==> src/rtl/pid_pwm_out.sv <==
`default_nettype none
// +----------------------------------------------------------------------------+
// | Module   : pid_pwm_out                                                     |
// | Brief    : PID output stage. Signed power word to sign/magnitude PWM with  |
// |            period-aligned updates. Define PID_PWM_DEADTIME_EN for one      |
// |            period of suppressed drive on each direction reversal.          |
// | Revision : 1.0                                                             |
// +----------------------------------------------------------------------------+
module pid_pwm_out #(
  parameter int aw = 1,
  parameter int ow = 12
) (
  input  logic              clk_pid,
  input  logic              reset,
  input  logic              ce,
  input  logic [aw-1:0]     a,
  input  logic [ow-1:0]     m_k,
  output logic [(1<<aw)-1:0] pwm_out,
  output logic [(1<<aw)-1:0] dir_out,
  output logic              sync
);

  localparam int c_an = 1 << aw;
  localparam int c_mw = ow - 1;
  localparam logic [c_mw-1:0] c_pmax = {{(c_mw-1){1'b1}}, 1'b0};

  logic            r_ce_d;
  logic [c_mw-1:0] r_cnt;
  logic            r_sync;
  logic            w_cap;
  logic            w_bound;
  logic [ow-1:0]   w_abs;
  logic [c_mw-1:0] w_mag;

  assign w_cap   = ce & ~r_ce_d;
  assign w_bound = (r_cnt == c_pmax);

  // Negating the most negative word leaves bit ow-1 set; that case saturates.
  assign w_abs = m_k[ow-1] ? ({ow{1'b0}} - m_k) : m_k;
  assign w_mag = w_abs[ow-1] ? {c_mw{1'b1}} : w_abs[c_mw-1:0];

  always_ff @(posedge clk_pid) begin
    if (reset) begin
      r_ce_d <= 1'b0;
      r_cnt  <= '0;
      r_sync <= 1'b0;
    end else begin
      r_ce_d <= ce;
      r_cnt  <= w_bound ? '0 : r_cnt + 1'b1;
      r_sync <= w_bound;
    end
  end

  assign sync = r_sync;

  for (genvar i = 0; i < c_an; i++) begin : g_chan
    localparam logic [aw-1:0] c_idx = aw'(i);

    logic            r_pend_sign;
    logic [c_mw-1:0] r_pend_mag;
    logic            r_act_dir;
    logic [c_mw-1:0] r_act_mag;
    logic            r_pwm;
    logic            r_dir;
`ifdef PID_PWM_DEADTIME_EN
    logic            r_dead;
    logic            w_hold;
    assign w_hold = ~r_dead & (r_pend_sign != r_act_dir) & (r_act_mag != '0);
`endif

    always_ff @(posedge clk_pid) begin
      if (reset) begin
        r_pend_sign <= 1'b0;
        r_pend_mag  <= '0;
        r_act_dir   <= 1'b0;
        r_act_mag   <= '0;
        r_pwm       <= 1'b0;
        r_dir       <= 1'b0;
`ifdef PID_PWM_DEADTIME_EN
        r_dead      <= 1'b0;
`endif
      end else begin
        if (w_cap && (a == c_idx)) begin
          r_pend_sign <= m_k[ow-1];
          r_pend_mag  <= w_mag;
        end
        // Non-blocking reads make a same-edge load take the pre-capture value.
        if (w_bound) begin
`ifdef PID_PWM_DEADTIME_EN
          if (w_hold) begin
            r_act_mag <= '0;
            r_dead    <= 1'b1;
          end else begin
            r_act_dir <= r_pend_sign;
            r_act_mag <= r_pend_mag;
            r_dead    <= 1'b0;
          end
`else
          r_act_dir <= r_pend_sign;
          r_act_mag <= r_pend_mag;
`endif
        end
        r_pwm <= (r_cnt < r_act_mag);
        r_dir <= r_act_dir;
      end
    end

    assign pwm_out[i] = r_pwm;
    assign dir_out[i] = r_dir;
  end

endmodule
`default_nettype wire

==> config.mk <==
export PLATFORM = asap7
export DESIGN_NAME = pid_pwm_out
export DESIGN_NICKNAME = d
export VERILOG_FILES = /design/src/rtl/pid_pwm_out.sv
export SDC_FILE = /design/constraint.sdc
export NUM_CORES = 1
export LEC_CHECK = 0
export BUFFER_PORTS_ARGS = -buffer_cell BUFx2_ASAP7_75t_R
export CAP_MARGIN = 5
export CORE_MARGIN = 1
export CORE_UTILIZATION = 47
export CORNER = BC
export DETAILED_ROUTE_END_ITERATION = 8
export GPL_ROUTABILITY_DRIVEN = 0
export PLACE_DENSITY = 0.66
export SLEW_MARGIN = 25
export SYNTH_ARGS = -nofsm -noshare
export SYNTH_HDL_FRONTEND = slang
export SYNTH_SLANG_ARGS = --single-unit
export TNS_END_PERCENT = 50
==> constraint.sdc <==
# times in ps, capacitances in fF
create_clock -name clk_pid -period 490 [get_ports clk_pid]
set_input_delay 49 -clock clk_pid [delete_from_list [all_inputs] [get_ports clk_pid]]
set_output_delay 49 -clock clk_pid [all_outputs]
set_load 0.5 [all_outputs]
==> results of run 1 <==
logic make-up (layout without fill, tap and decap cells):
kind of cell / Yosys count / count (layout) / synth area share (%)
DFF: 65 / 65 / 42.6
adders and majority gates: 2 / 2 / 0.590
buffers and inverters: 51 / 65 / 6.82
and+or+nand+nor: 73 / 73 / 15.3
AOI/OAI and AO/OA: 107 / 107 / 29.6
xor gates and xnor gates: 14 / 14 / 5.05
cells in the mapped netlist, types with 6 or more instances:
cell      number
INVx1         28
BUFx2         18
DFFHQNx1      65
AND3x1        21
OAI21x1        7
XNOR2x2       12
OA211x2       13
NOR2x1         6
NAND2x1       13
AOI21x1       18
OAI22x1       26
OA21x2        16
OR3x1          6
AND2x2         9
AO21x1        14
per-stage QoR:
step                      cells  setup WS, ps  hold WS, ps
after floorplan             312           260         34.6
after CTS                   396           254         18.5
after global routing        396           248         16.5
final                       396           255         20.1
after detailed placement    380           223         35.6
after global placement      380           226         35.3
per-layer routing:
layer  up-vias  global-route usage, %  routed length, µm
M5           0                   2.74                 19
M3          77                   12.2                322
M1        1128                      -                  -
M6           0                      0                  0
M4          16                   2.09                 37
M7           -                      0                  0
M2        1512                   15.4                307
placed cells by master (no fill, tap or decap), types with 9 or more instances in the layout:
cell type / Yosys / layout
AND2x2: 9 / 9
AND3x1: 21 / 21
AO21x1: 14 / 14
AOI21x1: 18 / 18
BUFx2: 18 / 30
DFFHQNx1: 65 / 65
INVx1: 28 / 28
NAND2x1: 13 / 13
OA211x2: 13 / 13
OA21x2: 16 / 16
OAI22x1: 26 / 26
XNOR2x2: 12 / 12
sequential cells by signal, summed over array words and instances (netlist names):
| name | cells |
|---|---|
| g_chan.r_act_mag | 22 |
| g_chan.r_pend_mag | 22 |
| r_cnt | 11 |
| g_chan.r_act_dir | 2 |
| g_chan.r_dir | 2 |
| g_chan.r_pend_sign | 2 |
| g_chan.r_pwm | 2 |
| r_ce_d | 1 |
| sync | 1 |
where the power goes:
part	leakage [nW]	total, mW	internal [mW]	switching (mW)
clock	2.00	0.193	0.112	0.0806
sequential	10.6	0.212	0.206	0.00597
combinational	15.8	0.0385	0.0172	0.0212
area by class of cell:
cell class              instances  area, µm²
fillers                       478       42.8
clock buffers                  13       2.04
well taps                      70       2.04
flip-flops and latches         65       19.0
multi-input cells             196       22.5
repair buffers                 21       1.55
clock inverters                 3      0.262
inverters                      28       1.22
worst reg2reg max path, stage delays in order, from the launching register on:
cell and delay (ps):
DFFHQNx1 51, INVx1 21, OR4x1 31, OR5x1 41, OR2x2 53, OAI22x1 28
worst max path at each step:
stage	from	endpoint	slack (ps)	cells after the start
finish	r_cnt[0]	g_chan[1].r_act_mag[1]	255	5
global route	r_cnt[0]	g_chan[0].r_act_mag[10]	248	5
CTS	r_cnt[0]	g_chan[0].r_act_mag[7]	254	5
detailed placement	m_k[0]	g_chan[0].r_pend_mag[2]	223	6
global placement	m_k[0]	g_chan[0].r_pend_mag[2]	226	6
floorplan	m_k[4]	g_chan[0].r_pend_mag[2]	260	6
==> summary.md, run 1 <==
| Metric | Value |
|---|---|
| Tot Pwr | about 440 µW |
| Crit path capture type | flip-flop |
| Num Clock Sinks | 65 |
| Sequential share of the synthesized area | 42.6% |
| R2R Setup Slk | 255 ps |
| Slowest cell on the critical path | OR2x2 |
| Crit-path max cell delay | around 53 ps |
| Synth area leaders | DFFHQNx1 43%, OAI22x1 8.5%, AOI21x1 4.7%, XNOR2x2 4.3%, AND3x1 4.1% |
| CTS H-tree depth | 3 |
| Grt ovf | 0 |
| RSZ-0062 raised after global routing | false |
| Iteration-0 DRC Markers | around 130 |
| PwrDens | roughly 9000 mW/mm² |
| Area of the mapped netlist | 44.5 µm² |
| Clock latency on the worst-skew pair | between 40 and 50 ps |
| Reg2reg path depth | 5 |
| Via count | 2733 |
| # nets final | ~340 |
| WP data required | 525 ps |
| Clock skew | slightly above 5 ps |
| Die height | about 12 µm |
| Primary FF master, synth | DFFHQNx1 |
| Slew HR | 68.1% |
| Buf/Inv on CP | 1 |
| Vias in the first global route | around 2600 |
| Crit-path cells | INVx1 > OR4x1 > OR5x1 > OR2x2 > OAI22x1 |
| Maximum vdd ir drop | 0.00229 V |
| Die Area | around 140 µm² |
| GRT Util Overall | roughly 6.6% |
| Crit path max-delay family | simple AND/OR/NAND/NOR gates |
| Crit path time final | 235 ps |
| Crit path max fanout | 24 |
| DR WL/cell | about 1.7 µm |
| PortBufs | 20 |
| Final setup fails | 0 |
| I/O pin cnt | 21 |
| Fmax | approximately 4300 MHz |
| Largest net degree at the start of global routing | 25 |
| Avg Cell Area, Syn | 0.143 µm² |
| Die Wd | approximately 12 µm |
| Final core utilization | approximately 53% |
| Largest area contributor in the netlist | DFFHQNx1 |
| HP Class | in -> reg |
| Hpwl dp | around 500 µm |
| CP Class | reg -> reg |
| Dpl cell area | between 40 and 50 µm² |
| Fin. Hold Viols | 0 |
| Hold EP | r_ce_d |
| Outcome | completed |
| Initial Utilization | between 40% and 50% |
| Worst slew pin tran | around 100 ps |
| CTS max path bufs | 2 |
| Count of different cell masters after synthesis | 29 |
| Critical R2R Launch | r_cnt[0] |
| Clock transition at the registers of the reported paths | 27 ps |
| Post-route setup TNS | 0 ps |
| Ant diodes | 0 |
| Share of the synthesized area in the top cell type | 42.6% |
| HP Start | ce |
| Total core area | 91.3 µm² |
| # Post-CTS Setup Buffers | 0 |
| Via density | between 6 and 7 |
| CTS tree | done |
| First-pass GRT wire length | about 1200 µm |
| Detailed-routing iteration count for the pre-antenna-repair pass | 4 |
| Final worst-path cycle share | between 40% and 50% |
| Final wirelength | between 600 and 700 µm |
| Post-Syn Instances | between 300 and 400 |
| Post-cts sizing count | 0 |
| #FFs+latches synth | 65 |
| Max-Cap Viols | 0 |
| Hold path depth | 2 |
| Drt drc | 0 |
| Worst Path Arrival | between 200 and 300 ps |
| CP Launch Type | flip-flop |
| CTS Root Cell | BUFx2 |
| Worst reg2reg endpoint | g_chan[1].r_act_mag[1] |
| Yosys warns | 1 |
| Final ANT Viol Nets | 0 |
| Leakage | about 28 nW |
| Layout Cell Area excl Fill | 48.6 µm² |
| Max-slew violations | 0 |
| Share of cells above drive strength 1 | between 30 and 40% |
| Area added between synthesis and finish | 9.18% |
| CTS buffer count | 9 |
| CTS Hold Bufs | 0 |
| Asr flop ratio synth | 0% |
| Row count | 35 |
| Synth Net Count | approximately 330 |
Note: power is estimated with default switching activity, not from simulation.
==> inputs of run 2 (changes only) <==
- PLACE_DENSITY: 0.66 -> 0.69
- clock period: 490 -> 200 ps (I/O delays scaled with it)
==> summary.md, run 2 (synthesis results as in run 1) <==
| Metric | Value |
|---|---|
| Post-cts sizing count | 0 (unchanged) |
| GRT Util Overall | 6.42% (-0.17 points) |
| Via count | 2807 (+2.7%) |
| Die Wd | 11.7 µm (unchanged) |
| Initial Utilization | 48.7% (unchanged) |
| Maximum vdd ir drop | 0.00650 V (+180%) |
| Slew HR | 68.6% (+0.53 points) |
| Drt drc | 0 (unchanged) |
| Crit-path cells | INVx2 > OR4x1 > OR5x1 > OR2x2 > BUFx6f > OAI22x1 |
| Final Hold Slack | 5.02 ps (-15.1 ps) |
| Tot Pwr | 1.04 mW (+130%) |
| CTS max path bufs | 2 (unchanged) |
| Max-slew violations | 0 (unchanged) |
| Dpl cell area | 48.8 µm² (+5.5%) |
| Detailed-routing iteration count for the pre-antenna-repair pass | 3 (-1) |
| Final setup fails | 0 (unchanged) |
| Post-route setup TNS | 0 ps (unchanged) |
| # nets final | 365 (+8.3%) |
| Most frequent cells in the layout | 65 x DFFHQNx1, 32 x BUFx2, 27 x INVx1 |
| PwrDens | 20300 mW/mm² (+120%) |
| Reg2reg path depth | 6 (+1) |
| Biggest regs | g_chan.r_act_mag: 22 flops, g_chan.r_pend_mag: 22 flops, r_cnt: 11 flops |
| HP Class | in -> reg |
| Share of cells above drive strength 1 | 36.4% (+6.1 points) |
| Final ANT Viol Nets | 0 (unchanged) |
| WP data required | 234 ps (-291 ps) |
| Iteration-0 DRC Markers | 73 (-42%) |
| Buf/Inv on CP | 2 (+1) |
| Fmax | 5120 MHz (+21%) |
| Final wirelength | 686 µm (-0.15%) |
| Crit path capture type | flip-flop |
| Clock latency on the worst-skew pair | 46 ps (-2 ps) |
| Max-Cap Viols | 0 (unchanged) |
| Die Area | 138 µm² (unchanged) |
| Crit path max-delay family | simple AND/OR/NAND/NOR gates |
| Hold path depth | 4 (+2) |
| Row count | 35 (unchanged) |
| Fin. Hold Viols | 0 (unchanged) |
| Largest net degree at the start of global routing | 22 (-12%) |
| CTS H-tree depth | 3 (unchanged) |
| Leakage | 31.6 nW (+11%) |
| WP depth | 6 (+1) |
| Final worst-path cycle share | 97.6% (+50 points) |
| CTS Root Cell | BUFx2 |
| CTS tree | done |
| Via density | 6.62 (-4.1%) |
| Layout Cell Area excl Fill | 51.0 µm² (+5.0%) |
| I/O pin cnt | 21 (unchanged) |
| Clock skew | 4.13 ps (-0.906 ps) |
| DR WL/cell | 1.62 µm (-6.7%) |
| Num Clock Sinks | 65 (unchanged) |
| Commonest non-fill, non-tap cell in the layout | DFFHQNx1 |
| Hpwl dp | 517 µm (+3.0%) |
| CP Class | reg -> reg |
| Ant diodes | 0 (unchanged) |
| RSZ-0062 raised after global routing | false |
| Outcome | completed |
| Worst slew pin tran | 100 ps (-1.71 ps) |
| Total core area | 91.3 µm² (unchanged) |
| Crit path max fanout | 13 (-46%) |
| PortBufs | 20 (unchanged) |
| Grt ovf | 0 (unchanged) |
| Die height | 11.7 µm (unchanged) |
| CP Launch Type | flip-flop |
| Crit-path max cell delay | 47 ps (-6 ps) |
| Clock transition at the registers of the reported paths | 26 ps (about the same) |
| Worst Path Arrival | 229 ps (-41 ps) |
| First-pass GRT wire length | 1140 µm (-2.8%) |
| Area added between synthesis and finish | 14.7% |
| Crit path time final | 195 ps (-40.1 ps) |
| Vias in the first global route | 2513 (-2.8%) |
| CTS buffer count | 9 (unchanged) |
| Slowest cell on the critical path | DFFHQNx1 |
run 2: cell types whose count changed in the layout (fill, tap and decap cells not counted), sizes merged:
cell and change:
BUF +27, INV +1
run 2: routing by layer:
metal	track usage (%)	wire length [µm]
M2	15.1	311
M5	2.77	15
M6	0	0
M4	1.88	41
M3	11.8	318
M7	0	0
run 2: area by class of cell:
type	instances	area, µm²
clock buffers	12	1.60
clock inverters	4	0.350
fillers	473	40.4
inverters	28	1.24
multi-input cells	196	22.5
flip-flops and latches	65	19.0
well taps	70	2.04
repair buffers	49	4.26
run 2: power breakdown:
part / internal, mW / leakage (nW) / switching, mW
logic: 0.0522 / 19.4 / 0.0551
registers: 0.505 / 10.6 / 0.0137
clock network: 0.213 / 1.61 / 0.198
total: 0.770 / 31.6 / 0.266
run 2: metrics by stage:
stage,instances,worst slack [ps],util (%)
floorplan,312,-3.58,-
global placement,405,2.57,53.4
detailed placement,405,2.07,53.4
CTS,422,2.95,55.6
global route,424,1.10,55.8
finish,424,4.82,55.8
run 2: timing repair:
| item | CTS | global route |
|---|---|---|
| setup buffers | 0 | 1 |
| hold endpoints to repair | 1 | 1 |
| endpoints found under the setup margin | 0 | 14 |
| hold buffers | 1 | 1 |
run 2: worst register-to-register path: stages (launching register included):
cell and delay, ps:
DFFHQNx1 47, INVx2 9, OR4x1 25, OR5x1 44, OR2x2 25, BUFx6f 19, OAI22x1 14
run 2: final timing paths:
check	from	endpoint	slack, ps
worst max-delay path	r_cnt[0]	g_chan[1].r_act_mag[3]	5
worst min-delay path	m_k[7]	g_chan[1].r_pend_mag[7]	5
worst max register to register	r_cnt[0]	g_chan[1].r_act_mag[3]	5
worst min register to register	g_chan[1].r_pend_mag[7]	g_chan[1].r_act_mag[7]	33
==> inputs of run 3 (changes only) <==
--- a/config.mk
+++ b/config.mk
@@ -13,5 +13,5 @@
 export DETAILED_ROUTE_END_ITERATION = 8
 export GPL_ROUTABILITY_DRIVEN = 0
-export PLACE_DENSITY = 0.69
+export PLACE_DENSITY = 0.75
 export SLEW_MARGIN = 25
 export SYNTH_ARGS = -nofsm -noshare
==> constraint.sdc (replaced) <==
# times in ps, capacitances in fF
create_clock -name clk_pid -period 200 [get_ports clk_pid]
set_input_delay 10 -clock clk_pid [delete_from_list [all_inputs] [get_ports clk_pid]]
set_output_delay 10 -clock clk_pid [all_outputs]
set_load 0.5 [all_outputs]
==> summary.md, run 3 (synthesis results as in run 1) <==
| Metric | Value |
|---|---|
| Die Wd | 11.7 µm (unchanged) |
| Crit path max fanout | 12 (-1) |
| Clock latency on the worst-skew pair | 47 ps (about the same) |
| Via density | 6.72 (+1.5%) |
| Drt drc | 0 (unchanged) |
| PortBufs | 20 (unchanged) |
| Vias in the first global route | 2783 (+11%) |
| Grt M3 use | 13.8% (+2.0 points) |
| Hold path depth | 3 (-1) |
| First-pass GRT wire length | 1220 µm (+6.8%) |
| Crit path capture type | flip-flop |
| Row count | 35 (unchanged) |
| Via count | 2903 (+3.4%) |
| Filler cell count | 478 (+1.1%) |
| GRT Max-Usage Layer | M2 |
| Grt ovf | 0 (unchanged) |
| Worst Path Arrival | 230 ps (about the same) |
| Fin. Hold Viols | 0 (unchanged) |
| Slowest cell on the critical path | DFFHQNx1 |
| DR WL/cell | 1.65 µm (+1.7%) |
| Final worst-path cycle share | 97.8% (+0.20 points) |
| Outcome | completed |
| Clock transition at the registers of the reported paths | 28 ps (+2 ps) |
| Reg2reg path depth | 6 (unchanged) |
| Iteration-0 DRC Markers | 49 (-33%) |
| Largest net degree at the start of global routing | 22 (unchanged) |
| PwrDens | 19700 mW/mm² (-3.0%) |
| Maximum vdd ir drop | 0.00581 V (-11%) |
| M4 global-route usage | 2.73% (+0.85 points) |
| Crit-path cells | INVx2 > OR4x1 > OR5x1 > OR2x2 > BUFx6f > OAI22x1 |
| Detailed-routing iteration count for the pre-antenna-repair pass | 6 (+3) |
| Max-Cap Viols | 0 (unchanged) |
| Worst slew pin tran | 101 ps (+0.174 ps) |
| Sequential Power Share | 51.1% (+1.0 points) |
| Combinational Power Share | 10.9% (+0.5 points) |
| Ant diodes | 0 (unchanged) |
| I/O pin cnt | 21 (unchanged) |
| Internal power | 742 µW (-3.7%) |
| Post-route setup TNS | 0 ps (unchanged) |
| WP data required | 234 ps (about the same) |
| Final Hold Slack | 2.08 ps (-2.94 ps) |
| Die Area | 138 µm² (unchanged) |
| CTS Root Cell | BUFx2 |
| Sw power | 276 µW (+3.7%) |
| Slew HR | 68.6% (about the same) |
| CTS tree | done |
| Clock power share | 38.1% (-1.5 points) |
| CP Class | reg -> reg |
| Commonest non-fill, non-tap cell in the layout | DFFHQNx1 |
| Crit-path max cell delay | 50 ps (+3 ps) |
| CTS max path bufs | 2 (unchanged) |
| CTS H-tree depth | 3 (unchanged) |
| Crit path time final | 196 ps (+0.406 ps) |
| Leakage | 31.8 nW (+0.51%) |
| Final wirelength | 711 µm (+3.6%) |
| Fmax | 5110 MHz (-0.21%) |
| Initial Utilization | 48.7% (unchanged) |
| Share of cells above drive strength 1 | 38.1% (+1.7 points) |
| Final ANT Viol Nets | 0 (unchanged) |
| Num Clock Sinks | 65 (unchanged) |
| Most frequent cells in the layout | 64 x DFFHQNx1, 39 x BUFx2, 27 x INVx1 |
| Hpwl dp | 524 µm (+1.4%) |
| Max-slew violations | 0 (unchanged) |
| Switching portion of total power | 27.1% (+1.4 points) |
| M2 Use GR | 14.6% (-0.55 points) |
| Area added between synthesis and finish | 16.1% |
| Biggest regs | g_chan.r_act_mag: 22 flops, g_chan.r_pend_mag: 22 flops, r_cnt: 11 flops |
| CP Launch Type | flip-flop |
| # nets final | 373 (+2.2%) |
| HP Class | in -> reg |
| Clock skew | 4.40 ps (+0.271 ps) |
| Total core area | 91.3 µm² (unchanged) |
| GRT Util Overall | 6.77% (+0.35 points) |
| Die height | 11.7 µm (unchanged) |
| CTS buffer count | 9 (unchanged) |
| Final setup fails | 0 (unchanged) |
run 3: layout make-up:
cell class | count | area, µm² | area share, %
Inverter | 28 | 1.24 | 2.40
Timing Repair Buffer | 57 | 4.78 | 9.27
Clock inverter | 5 | 0.714 | 1.38
Multi-Input combinational cell | 196 | 22.5 | 43.7
Sequential cell | 65 | 19.0 | 36.8
Clock buffer | 11 | 1.33 | 2.57
Tap cell | 70 | 2.04 | 3.95
run 3: path summary, 6_finish.rpt:
kind	startpoint	to	slack, ps
worst min register to register	g_chan[1].r_pend_mag[7]	g_chan[1].r_act_mag[7]	34
worst max register to register	r_cnt[0]	g_chan[0].r_act_mag[1]	4
worst min-delay path	a	g_chan[1].r_pend_mag[3]	2
worst max-delay path	r_cnt[0]	g_chan[0].r_act_mag[1]	4
run 3: critical path: cells and delay by family, from the launching register on:
family | cells | cell delay (ps)
compound gates | 1 | 12
simple gates | 3 | 89
flops | 1 | 50
buf+inv | 2 | 29
run 3: stage by stage:
stage	std cells	utilization (%)	power (mW)	area [µm²]	setup slack [ps]
2_1_floorplan	312	-	0.616	45.0	-3.58
3_5_place_dp	402	53.1	0.642	48.5	-2.97
6_report	432	56.5	1.02	51.6	4.41
4_1_cts	427	56.0	1.02	51.2	0.240
3_3_place_gp	402	53.1	0.641	48.5	-1.69
5_1_grt	432	56.5	1.04	51.6	-0.719
run 3: repair_timing:
item / CTS / global route
gates resized for setup: 0 / 1
setup buffers: 0 / 4
hold endpoints to repair: 18 / 1
setup endpoints to repair: 0 / 23
hold buffers: 9 / 1
run 3: power by group through the flow:
stage	logic, mW	clock network (mW)	registers (mW)
floorplan	0.0789	0	0.538
global placement	0.102	0	0.539
detailed placement	0.103	0	0.539
CTS	0.107	0.392	0.520
global route	0.116	0.407	0.521
finish	0.111	0.388	0.520
run 3: metal layers:
metal / wire [µm] / up-vias
M1: - / 1200
M2: 295 / 1596
M3: 362 / 88
M4: 39 / 17
M5: 13 / 2
M6: 0 / 0
M7: 0 / -
